**config.mk**
```make
export PLATFORM = asap7
export DESIGN_NAME = uart_tx
export DESIGN_NICKNAME = d
export VERILOG_FILES = /design/src/rtl/uart_pkg.sv /design/src/rtl/uart_tick_detect.sv /design/src/rtl/uart_tx.sv
export SDC_FILE = /design/constraint.sdc
export NUM_CORES = 1
export LEC_CHECK = 0
export ABC_CLOCK_PERIOD_IN_PS = 516
export BUFFER_PORTS_ARGS = -buffer_cell BUFx2_ASAP7_75t_R
export CORE_MARGIN = 1
export CORE_UTILIZATION = 57
export CORNER = WC
export DETAILED_ROUTE_END_ITERATION = 10
export GPL_TIMING_DRIVEN = 1
export PLACE_DENSITY_LB_ADDON = 0.3
export SLEW_MARGIN = 10
export SYNTH_ARGS = -nofsm -noshare
export SYNTH_HDL_FRONTEND = slang
export SYNTH_SLANG_ARGS = --single-unit
```
**constraint.sdc**
```tcl
# times in ps, capacitances in fF
create_clock -name ref_clk -period 516 [get_ports ref_clk]
set_input_delay 77.4 -clock ref_clk [delete_from_list [all_inputs] [get_ports ref_clk]]
set_output_delay 77.4 -clock ref_clk [all_outputs]
set_load 2 [all_outputs]
```
**src/rtl/uart_pkg.sv**
```systemverilog
// Shared types and constants for the inverted-line UART transmitter.
// Latency: n/a (declarations only).
// Backpressure: n/a.
package uart_pkg;

  // Default number of data bits per frame.
  localparam int DATA_BITS_DEF = 8;

  // Transmitter sequencing states.
  typedef enum logic [2:0] {
    IDLE,
    WAIT_TICK,
    START,
    DATA,
    STOP
  } state_t;

endpackage

```
**src/rtl/uart_tick_detect.sv**
```systemverilog
// Rising-edge detector turning the bit_clk square wave into a one-cycle tick.
// Latency: tick is asserted in the first ref_clk cycle where bit_clk is seen high.
// Backpressure: none; one tick per bit_clk rising edge, never stalls.
//
// Ports:
//   ref_clk - system clock
//   reset   - synchronous, active-high
//   bit_clk - bit-rate square wave, synchronous to ref_clk (sampled, not a clock)
//   tick    - high for one ref_clk cycle per bit_clk rising edge
module uart_tick_detect (
  input  logic ref_clk,
  input  logic reset,
  input  logic bit_clk,
  output logic tick
);

  logic bit_clk_q;

  always_ff @(posedge ref_clk) begin
    if (reset) begin
      bit_clk_q <= 1'b0;
    end else begin
      bit_clk_q <= bit_clk;
    end
  end

  // bit_clk is already synchronous to ref_clk, so no synchroniser is needed.
  assign tick = bit_clk & ~bit_clk_q;

endmodule

```
**src/rtl/uart_tx.sv**
```systemverilog
// Byte-serial UART transmitter, inverted line (idle/stop 0, start 1, data complemented, LSB first).
// Latency: start bit goes out on the first bit tick after the accept cycle; one bit per tick after that.
// Backpressure: busy high from accept through the stop bit; send is ignored while busy.
//
// Ports:
//   ref_clk - system clock, all state on rising edge
//   reset   - synchronous, active-high; aborts any frame in flight
//   bit_clk - bit-rate square wave, used only as a rising-edge tick
//   send    - level request, held by the producer until busy rises
//   in      - byte to send, sampled on the accept cycle only
//   busy    - registered, high from accept to end of stop bit
//   out     - registered serial line, inverted polarity
module uart_tx
  import uart_pkg::*;
#(
  parameter int DATA_BITS = DATA_BITS_DEF
) (
  input  logic                 ref_clk,
  input  logic                 reset,
  input  logic                 bit_clk,
  input  logic                 send,
  input  logic [DATA_BITS-1:0] in,
  output logic                 busy,
  output logic                 out
);

  localparam int CW = $clog2(DATA_BITS + 1);

  logic                 tick;
  state_t               state;
  state_t               state_nxt;
  logic [DATA_BITS-1:0] shift;
  logic [DATA_BITS-1:0] shift_nxt;
  logic [CW-1:0]        count;
  logic [CW-1:0]        count_nxt;
  logic                 out_nxt;
  logic                 busy_nxt;

  uart_tick_detect u_tick (
    .ref_clk (ref_clk),
    .reset   (reset),
    .bit_clk (bit_clk),
    .tick    (tick)
  );

  always_ff @(posedge ref_clk) begin
    if (reset) begin
      state <= IDLE;
      shift <= '0;
      count <= '0;
      out   <= 1'b0;
      busy  <= 1'b0;
    end else begin
      state <= state_nxt;
      shift <= shift_nxt;
      count <= count_nxt;
      out   <= out_nxt;
      busy  <= busy_nxt;
    end
  end

  always_comb begin
    state_nxt = state;
    shift_nxt = shift;
    count_nxt = count;
    out_nxt   = out;
    busy_nxt  = busy;

    unique case (state)
      IDLE: begin
        out_nxt  = 1'b0;
        busy_nxt = 1'b0;
        // A tick coinciding with the accept cycle is deliberately dropped:
        // WAIT_TICK lines the start bit up with a full bit period.
        if (send) begin
          shift_nxt = in;
          busy_nxt  = 1'b1;
          state_nxt = WAIT_TICK;
        end
      end

      WAIT_TICK: begin
        if (tick) begin
          out_nxt   = 1'b1;
          state_nxt = START;
        end
      end

      START: begin
        if (tick) begin
          out_nxt   = ~shift[0];
          shift_nxt = shift >> 1;
          count_nxt = CW'(1);
          state_nxt = DATA;
        end
      end

      DATA: begin
        if (tick) begin
          // count holds the number of data bits already on the line.
          if (count < CW'(DATA_BITS)) begin
            out_nxt   = ~shift[0];
            shift_nxt = shift >> 1;
            count_nxt = count + CW'(1);
          end else begin
            out_nxt   = 1'b0;
            state_nxt = STOP;
          end
        end
      end

      STOP: begin
        // Stop level is already 0; the tick ending it releases busy.
        if (tick) begin
          busy_nxt  = 1'b0;
          state_nxt = IDLE;
        end
      end

      default: begin
        state_nxt = IDLE;
      end
    endcase
  end

endmodule

```
==> impl_results.md, run 1 <==
- Status: completed
- Layout Cells excl Fill: approximately 150
- Core area: about 24 µm²
- Gr usage total: 6.078%
- Mapped cell area: approximately 15 µm²
- Routed Antenna Nets: 0
- Grt ovf: 0
- Yosys warnings: 1
- Max-cap violations: 0
- Arrival time of the worst setup path: around 460 ps
- Initial Util: around three fifths
- Slew margin rel.: 49.39%
- # fillers: roughly 130
- Worst slew pin tran: 161.9 ps
- M4 wire length: ~20 µm
- Synth top area cells: DFFHQNx1 36%, AND3x1 7.8%, OA211x2 7.2%, AO221x2 5.5%, INVx1 4.2%
- Final hold violations: 0
- Synth Register Bits: 18
- Setup TNS: 0 ps
- Largest net degree at the start of global routing: 16
- CTS resizes: 0
- RSZ-0062 raised after global routing: no
- Max layer used: M5
- Final Core Density: between 60% and 70%
- Period utilisation layout: about four fifths
- Drt total wl: 232 µm
- Cell variety after synth: 26
- Worst Setup Start Kind: register
- WL/cell: 1.506 µm
- CTS buffer count: 3
- Post-CTS Setup Repair Bufs: 0
- Residual DRC: 0
- Global-route wire length before repair: around 400 µm
- Port bufs: 13
- Die boundary height: roughly 7.1 µm
- Syn_nets: between 100 and 150
- HP Class: in2reg
- CTS tree: built
- CTS Hold Bufs: 0
- Worst Clk Skew: between 5 and 6 ps
- GP Congestion: 0.4620
- M3 WL post-DR: 115 µm
- CTS H-tree depth: 1
- Achievable frequency: 2406 MHz
- Tmin final: around 420 ps
- Via density: ~6.6
- M2 wire length: between 90 and 100 µm
- Power Density: approximately 4400 nW/µm²
- Peak VDD IR: between 2 and 2.5 mV
- Ant diodes: 0
- Post-synth top area share: 35.89%
- Sequential area share after synthesis: about 36%
- Clock Latency Late Sink: between 60 and 70 ps
- Row count: 18
- Post-Synthesis Cells: between 100 and 150
- Most frequent cells in the layout: 19 x BUFx2, 18 x DFFHQNx1, 14 x INVx1, 13 x AND3x1, 9 x OA211x2
- Clk sinks: 18
- Share of cells above drive strength 1: between 30% and 40%
- Pins Over Slew Limit: 0
- DP HPWL: around 180 µm
- CTS Buffer Depth: 2
- Reg clk slew, reported paths: between 40 and 50 ps
- Die area: approximately 50 µm²
- P&R area growth vs syn: 5.980%
- Async S/R FF share, synth: 0%
- Dominant cell type by area after synthesis: DFFHQNx1
- Placed Instances: 150
- Leak: roughly 170 nW
- Vias: 1010
- DR pass1 iterations: 4
- Commonest non-fill, non-tap cell in the layout: BUFx2
- DRT iter0 DRCs: 35
- Total chip power: between 0.00006 and 0.00007 W
- Final nets: between 100 and 150
- Setup CP Type: reg2reg
- I/O pin total: 14
- Crit end category: register
- Vias in the first global route: 897
- Worst Path Required: 563 ps
- Dominant synthesized flop cell: DFFHQNx1
- Count of final setup violators: 0
- Root Buffer: BUFx2
- Mean area per synthesized cell: around 0.13 µm²
- Die Wd: 7.065 µm
- Crit Path Max Fanout: 15
-- metal layers --
metal	track usage, %	up-vias
M7	0	-
M1	-	403
M4	1.669	10
M2	13.72	534
M6	0	0
M3	12.05	63
M5	2.218	0
-- worst paths after layout --
check | start | to | slack (ps) | cells past startpoint
max | count[3]$_SDFFE_PP0P_ | shift[0]$_SDFFE_PP0P_ | 100 | 4
min | reset | out$_SDFFE_PP0P_ | 32 | 2
max reg2reg | count[3]$_SDFFE_PP0P_ | shift[0]$_SDFFE_PP0P_ | 100 | 4
min reg2reg | count[2]$_SDFFE_PP0P_ | count[2]$_SDFFE_PP0P_ | 99 | 2
-- synth_stat cells (2+ instances only) --
cell type,number
OR3x1,2
OR4x2,3
BUFx6f,3
AND2x2,2
AND4x1,2
AO221x1,2
BUFx2,8
DFFHQNx1,18
OA211x2,9
NAND2x1,7
AOI21x1,4
AO21x1,4
INVx1,14
OAI21x1,3
AO221x2,5
AND3x1,13
NOR2x1,2
OA21x2,4
-- metrics by stage --
stage                     hold WS (ps)  area, µm²  setup WS (ps)
after floorplan                  88.35      14.62          121.6
after global placement           96.87      15.16          110.1
after detailed placement         98.72      15.16          104.0
after CTS                        33.15      15.50          101.7
after global routing             34.29      15.50          86.88
final                            32.50      15.50          100.3
-- flip-flops by register name, summed over array words and instances (netlist names) --
register	cells
shift	8
count	4
out	1
u_tick.bit_clk_q	1
state	3
busy	1
-- power by group --
group / internal, W / leakage (nW) / switching, W
clock network: 0.00000742 / 4.71 / 0.0000102
registers: 0.0000355 / 48.7 / 0.00000115
logic: 0.00000695 / 115 / 0.00000703
total: 0.0000499 / 169 / 0.0000184
-- cells by family after synthesis --
family	Yosys count	share of synthesized area, %
compound gates	32	26.82
buf+inv	29	15.65
flops	18	35.89
simple gates	34	21.64
-- layout make-up --
class | count | area, µm² | share of cell area (%)
clock buffers | 4 | 0.3353 | 2.164
inverters | 14 | 0.6124 | 3.951
multi-input cells | 66 | 7.086 | 45.72
flip-flops and latches | 18 | 5.249 | 33.87
well taps | 36 | 1.050 | 6.773
repair buffers | 16 | 1.166 | 7.526
-- critical path: stages, from the launching register on --
cell,delay (ps)
DFFHQNx1,118
NOR2x2,31
OR4x1,117
NAND2x1,71
OA211x2,57
(Power assumes the default switching activity.)
==> inputs of run 2 (changes only) <==
--- a/config.mk
+++ b/config.mk
@@ -5,7 +5,7 @@
 export SDC_FILE = /design/constraint.sdc
 export NUM_CORES = 1
 export LEC_CHECK = 0
-export ABC_CLOCK_PERIOD_IN_PS = 516
+export ABC_CLOCK_PERIOD_IN_PS = 410
 export BUFFER_PORTS_ARGS = -buffer_cell BUFx2_ASAP7_75t_R
 export CORE_MARGIN = 1
 export CORE_UTILIZATION = 57
==> constraint.sdc (replaced) <==
# times in ps, capacitances in fF
create_clock -name ref_clk -period 410 [get_ports ref_clk]
set_input_delay 61.5 -clock ref_clk [delete_from_list [all_inputs] [get_ports ref_clk]]
set_output_delay 61.5 -clock ref_clk [all_outputs]
set_load 2 [all_outputs]
==> run 2 against run 1 <==
Net effect:
- fmax increased by 9.2%
- largest cell class unchanged
- sequential power increased by 26%
- hold slack got worse by 12 ps
- critical endpoint is now shift[3]$_SDFFE_PP0P_
- highest routed layer unchanged
- die area unchanged
- wire length unchanged
==> impl_results.md, run 2 (synthesis gave the netlist of run 1 again) <==
- Int Pwr: 0.00005985 W (was 0.00004985 W)
- CP delay by family, top: simple AND/OR/NAND/NOR gates (unchanged)
- M4 Use GR: 2.838% (was 1.669%)
- CTS Hold Bufs: 0 (unchanged)
- CTS buffer count: 3 (unchanged)
- Layout Cells excl Fill: 157 (was 154)
- CTS tree: built (unchanged)
- M3 WL post-DR: 110 µm (was 115 µm)
- CTS H-tree depth: 1 (unchanged)
- Share of cells above drive strength 1: 40.50% (was 38.14%)
- Row count: 18 (unchanged)
- Die area: 49.91 µm² (unchanged)
- Max stage delay on crit path: 108 ps (was 118 ps)
- CTS Buffer Depth: 2 (unchanged)
- DR pass1 iterations: 4 (unchanged)
- Slew margin rel.: 64.23% (was 49.39%)
- Initial Util: 59.92% (unchanged)
- Dpl ws: -11.75 ps (was 104.0 ps)
- Worst Path Required: 455 ps (was 563 ps)
- Period utilisation layout: 92.83% (was 80.56%)
- Setup CP Type: reg2reg (unchanged)
- I/O pin total: 14 (unchanged)
- Gate power share: 22.3% (was 20.6%)
- M2 wire length: 88 µm (was 91 µm)
- Vias: 971 (was 1010)
- GP Congestion: 0.4679 (was 0.4620)
- Count of final setup violators: 0 (unchanged)
- Crit Path Max Fanout: 15 (unchanged)
- Clk pwr share: 21.4% (was 25.7%)
- Global-route wire length before repair: 391 µm (was 390 µm)
- Grt ovf: 0 (unchanged)
- WL/cell: 1.478 µm (was 1.506 µm)
- RSZ-0062 raised after global routing: no (unchanged)
- DP HPWL: 171.2 µm (was 176 µm)
- Residual DRC: 0 (unchanged)
- Max reg flops: 8 (unchanged)
- CP cell instances: NOR2x2, OR4x2, NAND2x1, OA211x2 (was NOR2x2, OR4x1, NAND2x1, OA211x2)
- Final Worst Setup Slack: 29.38 ps (was 100.3 ps)
- Status: completed (unchanged)
- Crit end category: register (unchanged)
- Commonest non-fill, non-tap cell in the layout: BUFx2 (unchanged)
- Via density: 6.185 (was 6.558)
- Final nets: 135 (was 131)
- HP Class: in2reg (unchanged)
- Routed Antenna Nets: 0 (unchanged)
- Biggest register: shift (unchanged)
- Core area: 24.41 µm² (unchanged)
- Root Buffer: BUFx2 (unchanged)
- Placed Instances: 152 (was 150)
- M4 wire length: 26 µm (was 20 µm)
- Drt total wl: 232 µm (unchanged)
- Peak VDD IR: 3.215 mV (was 2.220 mV)
- Achievable frequency: 2627 MHz (was 2406 MHz)
- Hold WS: 20.28 ps (was 32.50 ps)
- M3 Use GR: 12.18% (was 12.05%)
- Most frequent cells in the layout: 23 x BUFx2, 18 x DFFHQNx1, 14 x INVx1, 13 x AND3x1, 9 x OA211x2 (was 19 x BUFx2, 18 x DFFHQNx1, 14 x INVx1, 13 x AND3x1, 9 x OA211x2)
- Max-cap violations: 0 (unchanged)
- Clk sinks: 18 (unchanged)
- Total chip power: 0.00008211 W (was 0.00006838 W)
- Worst path slowest cell: OR4x2 (was DFFHQNx1)
- Die Wd: 7.065 µm (unchanged)
- Worst Clk Skew: 5.878 ps (was 5.326 ps)
- Leak: 171.8 nW (was 168.9 nW)
- Tmin final: 380.6 ps (was 415.7 ps)
- Register share of total power: 56.3% (was 53.6%)
- Power Density: 5234 nW/µm² (was 4412 nW/µm²)
- Vias in the first global route: 974 (was 897)
- Final hold violations: 0 (unchanged)
- Most Crowded Layer GR: M2 (unchanged)
- CP bufs+invs: 0 (unchanged)
- Clock Latency Late Sink: 66 ps (was 67 ps)
- Sw Ratio: 26.89% (was 26.85%)
- Arrival time of the worst setup path: 426 ps (was 463 ps)
- Largest net degree at the start of global routing: 16 (unchanged)
- Die boundary height: 7.065 µm (unchanged)
- GR Layer Usage M2: 12.92% (was 13.72%)
- Top flop regs: shift x8, count x4, state x3 (unchanged)
- DRT iter0 DRCs: 49 (was 35)
- P&R area growth vs syn: 7.276% (was 5.980%)
- P_sw: 0.00002208 W (was 0.00001836 W)
- Worst Setup Start Kind: register (unchanged)
- Pins Over Slew Limit: 0 (unchanged)
- Worst slew pin tran: 114.5 ps (was 161.9 ps)
- Reg clk slew, reported paths: 46 ps (was 50 ps)
- Port bufs: 13 (unchanged)
- Gr usage total: 6.008% (was 6.078%)
- Ant diodes: 0 (unchanged)
## run 2: path summary, 6_finish.rpt
path              slack [ps]  cells after the start                   from                    end
hold / removal            20                      2                  reset  state[2]$_SDFFE_PP0P_
hold reg to reg          101                      2  count[2]$_SDFFE_PP0P_  count[2]$_SDFFE_PP0P_
setup reg to reg          29                      4  state[0]$_SDFFE_PP0P_  shift[3]$_SDFFE_PP0P_
setup / recovery          29                      4  state[0]$_SDFFE_PP0P_  shift[3]$_SDFFE_PP0P_
## run 2: power groups by stage
| stage | clock network (W) | logic, W | registers, W |
|---|---|---|---|
| 2_1_floorplan | 0 | 0.0000188 | 0.0000474 |
| 6_report | 0.0000176 | 0.0000183 | 0.0000462 |
| 3_5_place_dp | 0 | 0.0000176 | 0.0000481 |
| 3_3_place_gp | 0 | 0.0000174 | 0.0000481 |
| 4_1_cts | 0.0000175 | 0.0000176 | 0.0000464 |
| 5_1_grt | 0.0000187 | 0.0000193 | 0.0000463 |
## run 2: what timing repair did
item	in CTS	in global routing
gates cloned	0	0
gates resized for setup	1	0
setup buffers	0	2
setup endpoints to repair	7	4
hold endpoints to repair	0	0
## run 2: cell type report
class / instances / area, µm²
Fill cell: 121 / 8.719
Clock buffer: 3 / 0.2187
Tap cell: 36 / 1.050
Multi-Input combinational cell: 66 / 7.100
Timing Repair Buffer: 20 / 1.458
Sequential cell: 18 / 5.249
Inverter: 14 / 0.6124
## run 2: layer usage
| layer | share of wire (%) | up-vias |
|---|---|---|
| M7 | 0 | - |
| M6 | 0 | 0 |
| M5 | 2.6 | 0 |
| M4 | 11 | 8 |
| M3 | 47 | 51 |
| M2 | 38 | 502 |
| M1 | - | 410 |
## run 2: stage by stage
| step | util, % | instance area [µm²] | TNS (ps) |
|---|---|---|---|
| after floorplan | - | 14.62 | 0 |
| after detailed placement | 62.72 | 15.31 | -78.94 |
| after global placement | 62.72 | 15.31 | -11.66 |
| final | 64.28 | 15.69 | 0 |
| after global routing | 64.28 | 15.69 | 0 |
| after CTS | 63.68 | 15.54 | 0 |
==> inputs of run 3 (changes only) <==
--- a/config.mk
+++ b/config.mk
@@ -12,7 +12,8 @@
 export CORNER = WC
 export DETAILED_ROUTE_END_ITERATION = 10
 export GPL_TIMING_DRIVEN = 1
-export PLACE_DENSITY_LB_ADDON = 0.3
+export MAX_ROUTING_LAYER = M5
+export PLACE_DENSITY_LB_ADDON = 0.12
 export SLEW_MARGIN = 10
 export SYNTH_ARGS = -nofsm -noshare
 export SYNTH_HDL_FRONTEND = slang
==> run 3 against run 2 <==
Net effect:
- setup slack got worse by 14 ps
- combinational power is essentially flat
- die area unchanged
- clock skew decreased by 0.30 ps
- largest power group unchanged
==> impl_results.md, run 3 (synthesis gave the netlist of run 1 again) <==
- Slew margin rel.: 65.05% (was 64.23%)
- Reg-to-Reg End: shift[4]$_SDFFE_PP0P_ (was shift[3]$_SDFFE_PP0P_)
- CTS H-tree depth: 1 (unchanged)
- Leak: 174.9 nW (was 171.8 nW)
- Total chip power: 0.00008630 W (was 0.00008211 W)
- Max reg flops: 8 (unchanged)
- Largest net degree at the start of global routing: 15 (was 16)
- CTS Buffer Depth: 2 (unchanged)
- Clk sinks: 18 (unchanged)
- M4 wire length: 24 µm (was 26 µm)
- Die Wd: 7.065 µm (unchanged)
- WP depth: 5 (was 4)
- Worst hold path depth: 2 (unchanged)
- Period utilisation layout: 96.28% (was 92.83%)
- Row count: 18 (unchanged)
- Multi-input logic area: 7.086 µm² (was 7.100 µm²)
- Most frequent cells in the layout: 22 x BUFx2, 18 x DFFHQNx1, 14 x INVx1, 13 x AND3x1, 9 x OA211x2 (was 23 x BUFx2, 18 x DFFHQNx1, 14 x INVx1, 13 x AND3x1, 9 x OA211x2)
- CP delay by family, top: simple AND/OR/NAND/NOR gates (unchanged)
- I/O pin total: 14 (unchanged)
- RSZ-0062 raised after global routing: no (unchanged)
- CP bufs+invs: 1 (was 0)
- Vias in the first global route: 986 (was 974)
- Tmin final: 394.7 ps (was 380.6 ps)
- CTS resizes: 0 (was 1)
- Worst reg2reg path startpoint: state[0]$_SDFFE_PP0P_ (unchanged)
- DR pass1 iterations: 4 (unchanged)
- Setup CP Type: reg2reg (unchanged)
- CTS tree: built (unchanged)
- Residual DRC: 0 (unchanged)
- Worst slew pin tran: 111.8 ps (was 114.5 ps)
- Status: completed (unchanged)
- Power Density: 5460 nW/µm² (was 5234 nW/µm²)
- CTS Hold Bufs: 0 (unchanged)
- Worst Setup Start Kind: register (unchanged)
- Commonest non-fill, non-tap cell in the layout: BUFx2 (unchanged)
- Crit Path Max Fanout: 10 (was 15)
- Pins Over Slew Limit: 0 (unchanged)
- Worst path slowest cell: DFFHQNx1 (was OR4x2)
- HP Start: reset (unchanged)
- Root Buffer: BUFx2 (unchanged)
- GP Congestion: 0.5306 (was 0.4679)
- Core area: 24.41 µm² (unchanged)
- Worst r2r path cells: 5 (was 4)
- # fillers: 146 (was 121)
- Share of cells above drive strength 1: 40.16% (was 40.50%)
- Storage cell area: 5.249 µm² (unchanged)
- Arrival time of the worst setup path: 441 ps (was 426 ps)
- Via density: 6.335 (was 6.185)
- Achievable frequency: 2533 MHz (was 2627 MHz)
- Max stage delay on crit path: 99 ps (was 108 ps)
- Global-route wire length before repair: 421 µm (was 391 µm)
- Setup TNS: 0 ps (unchanged)
- Max-cap violations: 0 (unchanged)
- Top flop regs: shift x8, count x4, state x3 (unchanged)
- Drt total wl: 239 µm (was 232 µm)
- Reg clk slew, reported paths: 49 ps (was 46 ps)
- HP Class: in2reg (unchanged)
- Count of final setup violators: 0 (unchanged)
- CTS buffer count: 3 (unchanged)
- Post-CTS Setup Repair Bufs: 0 (unchanged)
- Crit path from: state[0]$_SDFFE_PP0P_ (unchanged)
- Vias: 1001 (was 971)
- Peak VDD IR: 2.739 mV (was 3.215 mV)
- Die boundary height: 7.065 µm (unchanged)
- Routed Antenna Nets: 0 (unchanged)
- CP cell instances: BUFx2, AND3x1, NAND2x1, NAND2x1, OA211x2 (was NOR2x2, OR4x2, NAND2x1, OA211x2)
- DRT iter0 DRCs: 67 (was 49)
- Initial Util: 59.92% (unchanged)
- Final nets: 135 (unchanged)
- FF-to-FF setup slack: 15 ps (was 29 ps)
- Crit end category: register (unchanged)
- Final hold violations: 0 (unchanged)
- Port bufs: 13 (unchanged)
- Clock Latency Late Sink: 66 ps (about the same)
- M3 WL post-DR: 115 µm (was 110 µm)
- Worst Path Required: 456 ps (was 455 ps)
- Biggest register: shift (unchanged)
- Gr usage total: 8.311% (was 6.008%)
- DP HPWL: 180 µm (was 171.2 µm)
- P&R area growth vs syn: 8.074% (was 7.276%)
- M2 wire length: 88 µm (unchanged)
- Worst Setup EP: shift[4]$_SDFFE_PP0P_ (was shift[3]$_SDFFE_PP0P_)
- Die area: 49.91 µm² (unchanged)
- Worst Clk Skew: 5.581 ps (was 5.878 ps)
- Most common cell on crit path: NAND2x1
- Ant diodes: 0 (unchanged)
- Grt ovf: 0 (unchanged)
- WL/cell: 1.513 µm (was 1.478 µm)
[run 3: metrics by stage]
stage	setup slack (ps)	cells	util (%)	hold slack, ps	instance area [µm²]
finish	15.27	158	64.76	17.51	15.80
global route	4.130	158	64.76	16.14	15.80
CTS	16.98	158	64.76	17.10	15.80
detailed placement	25.10	154	63.38	97.45	15.47
global placement	25.95	154	63.38	96.67	15.47
floorplan	15.65	113	-	72.45	14.62
[run 3: final cells by class]
| class | instances | area share (%) |
|---|---|---|
| well taps | 36 | 6.642 |
| flip-flops and latches | 18 | 33.21 |
| inverters | 14 | 3.875 |
| repair buffers | 20 | 9.317 |
| clock buffers | 4 | 2.122 |
| multi-input cells | 66 | 44.83 |
[run 3: worst min path at each step]
stage	to	slack, ps
2_1_floorplan	u_tick.bit_clk_q$_SDFF_PP0_	72
4_1_cts	state[2]$_SDFFE_PP0P_	17
6_report	out$_SDFFE_PP0P_	18
5_1_grt	state[2]$_SDFFE_PP0P_	16
3_5_place_dp	count[2]$_SDFFE_PP0P_	97
3_3_place_gp	count[2]$_SDFFE_PP0P_	97
[run 3: where the power goes]
part / internal, W / total (W) / switching, W
Clock: 0.00000934 / 0.0000220 / 0.0000126
Combinational: 0.00000903 / 0.0000183 / 0.00000914
Sequential: 0.0000447 / 0.0000460 / 0.00000132
Total: 0.0000630 / 0.0000863 / 0.0000231
[run 3: metal layers]
metal	GRT usage [%]	vias to the layer above	part of all wire [%]
M1	-	411	-
M2	14.70	511	37
M3	12.50	63	48
M4	1.503	16	10
M5	2.474	0	4.6
M6	-	0	0
M7	-	-	0
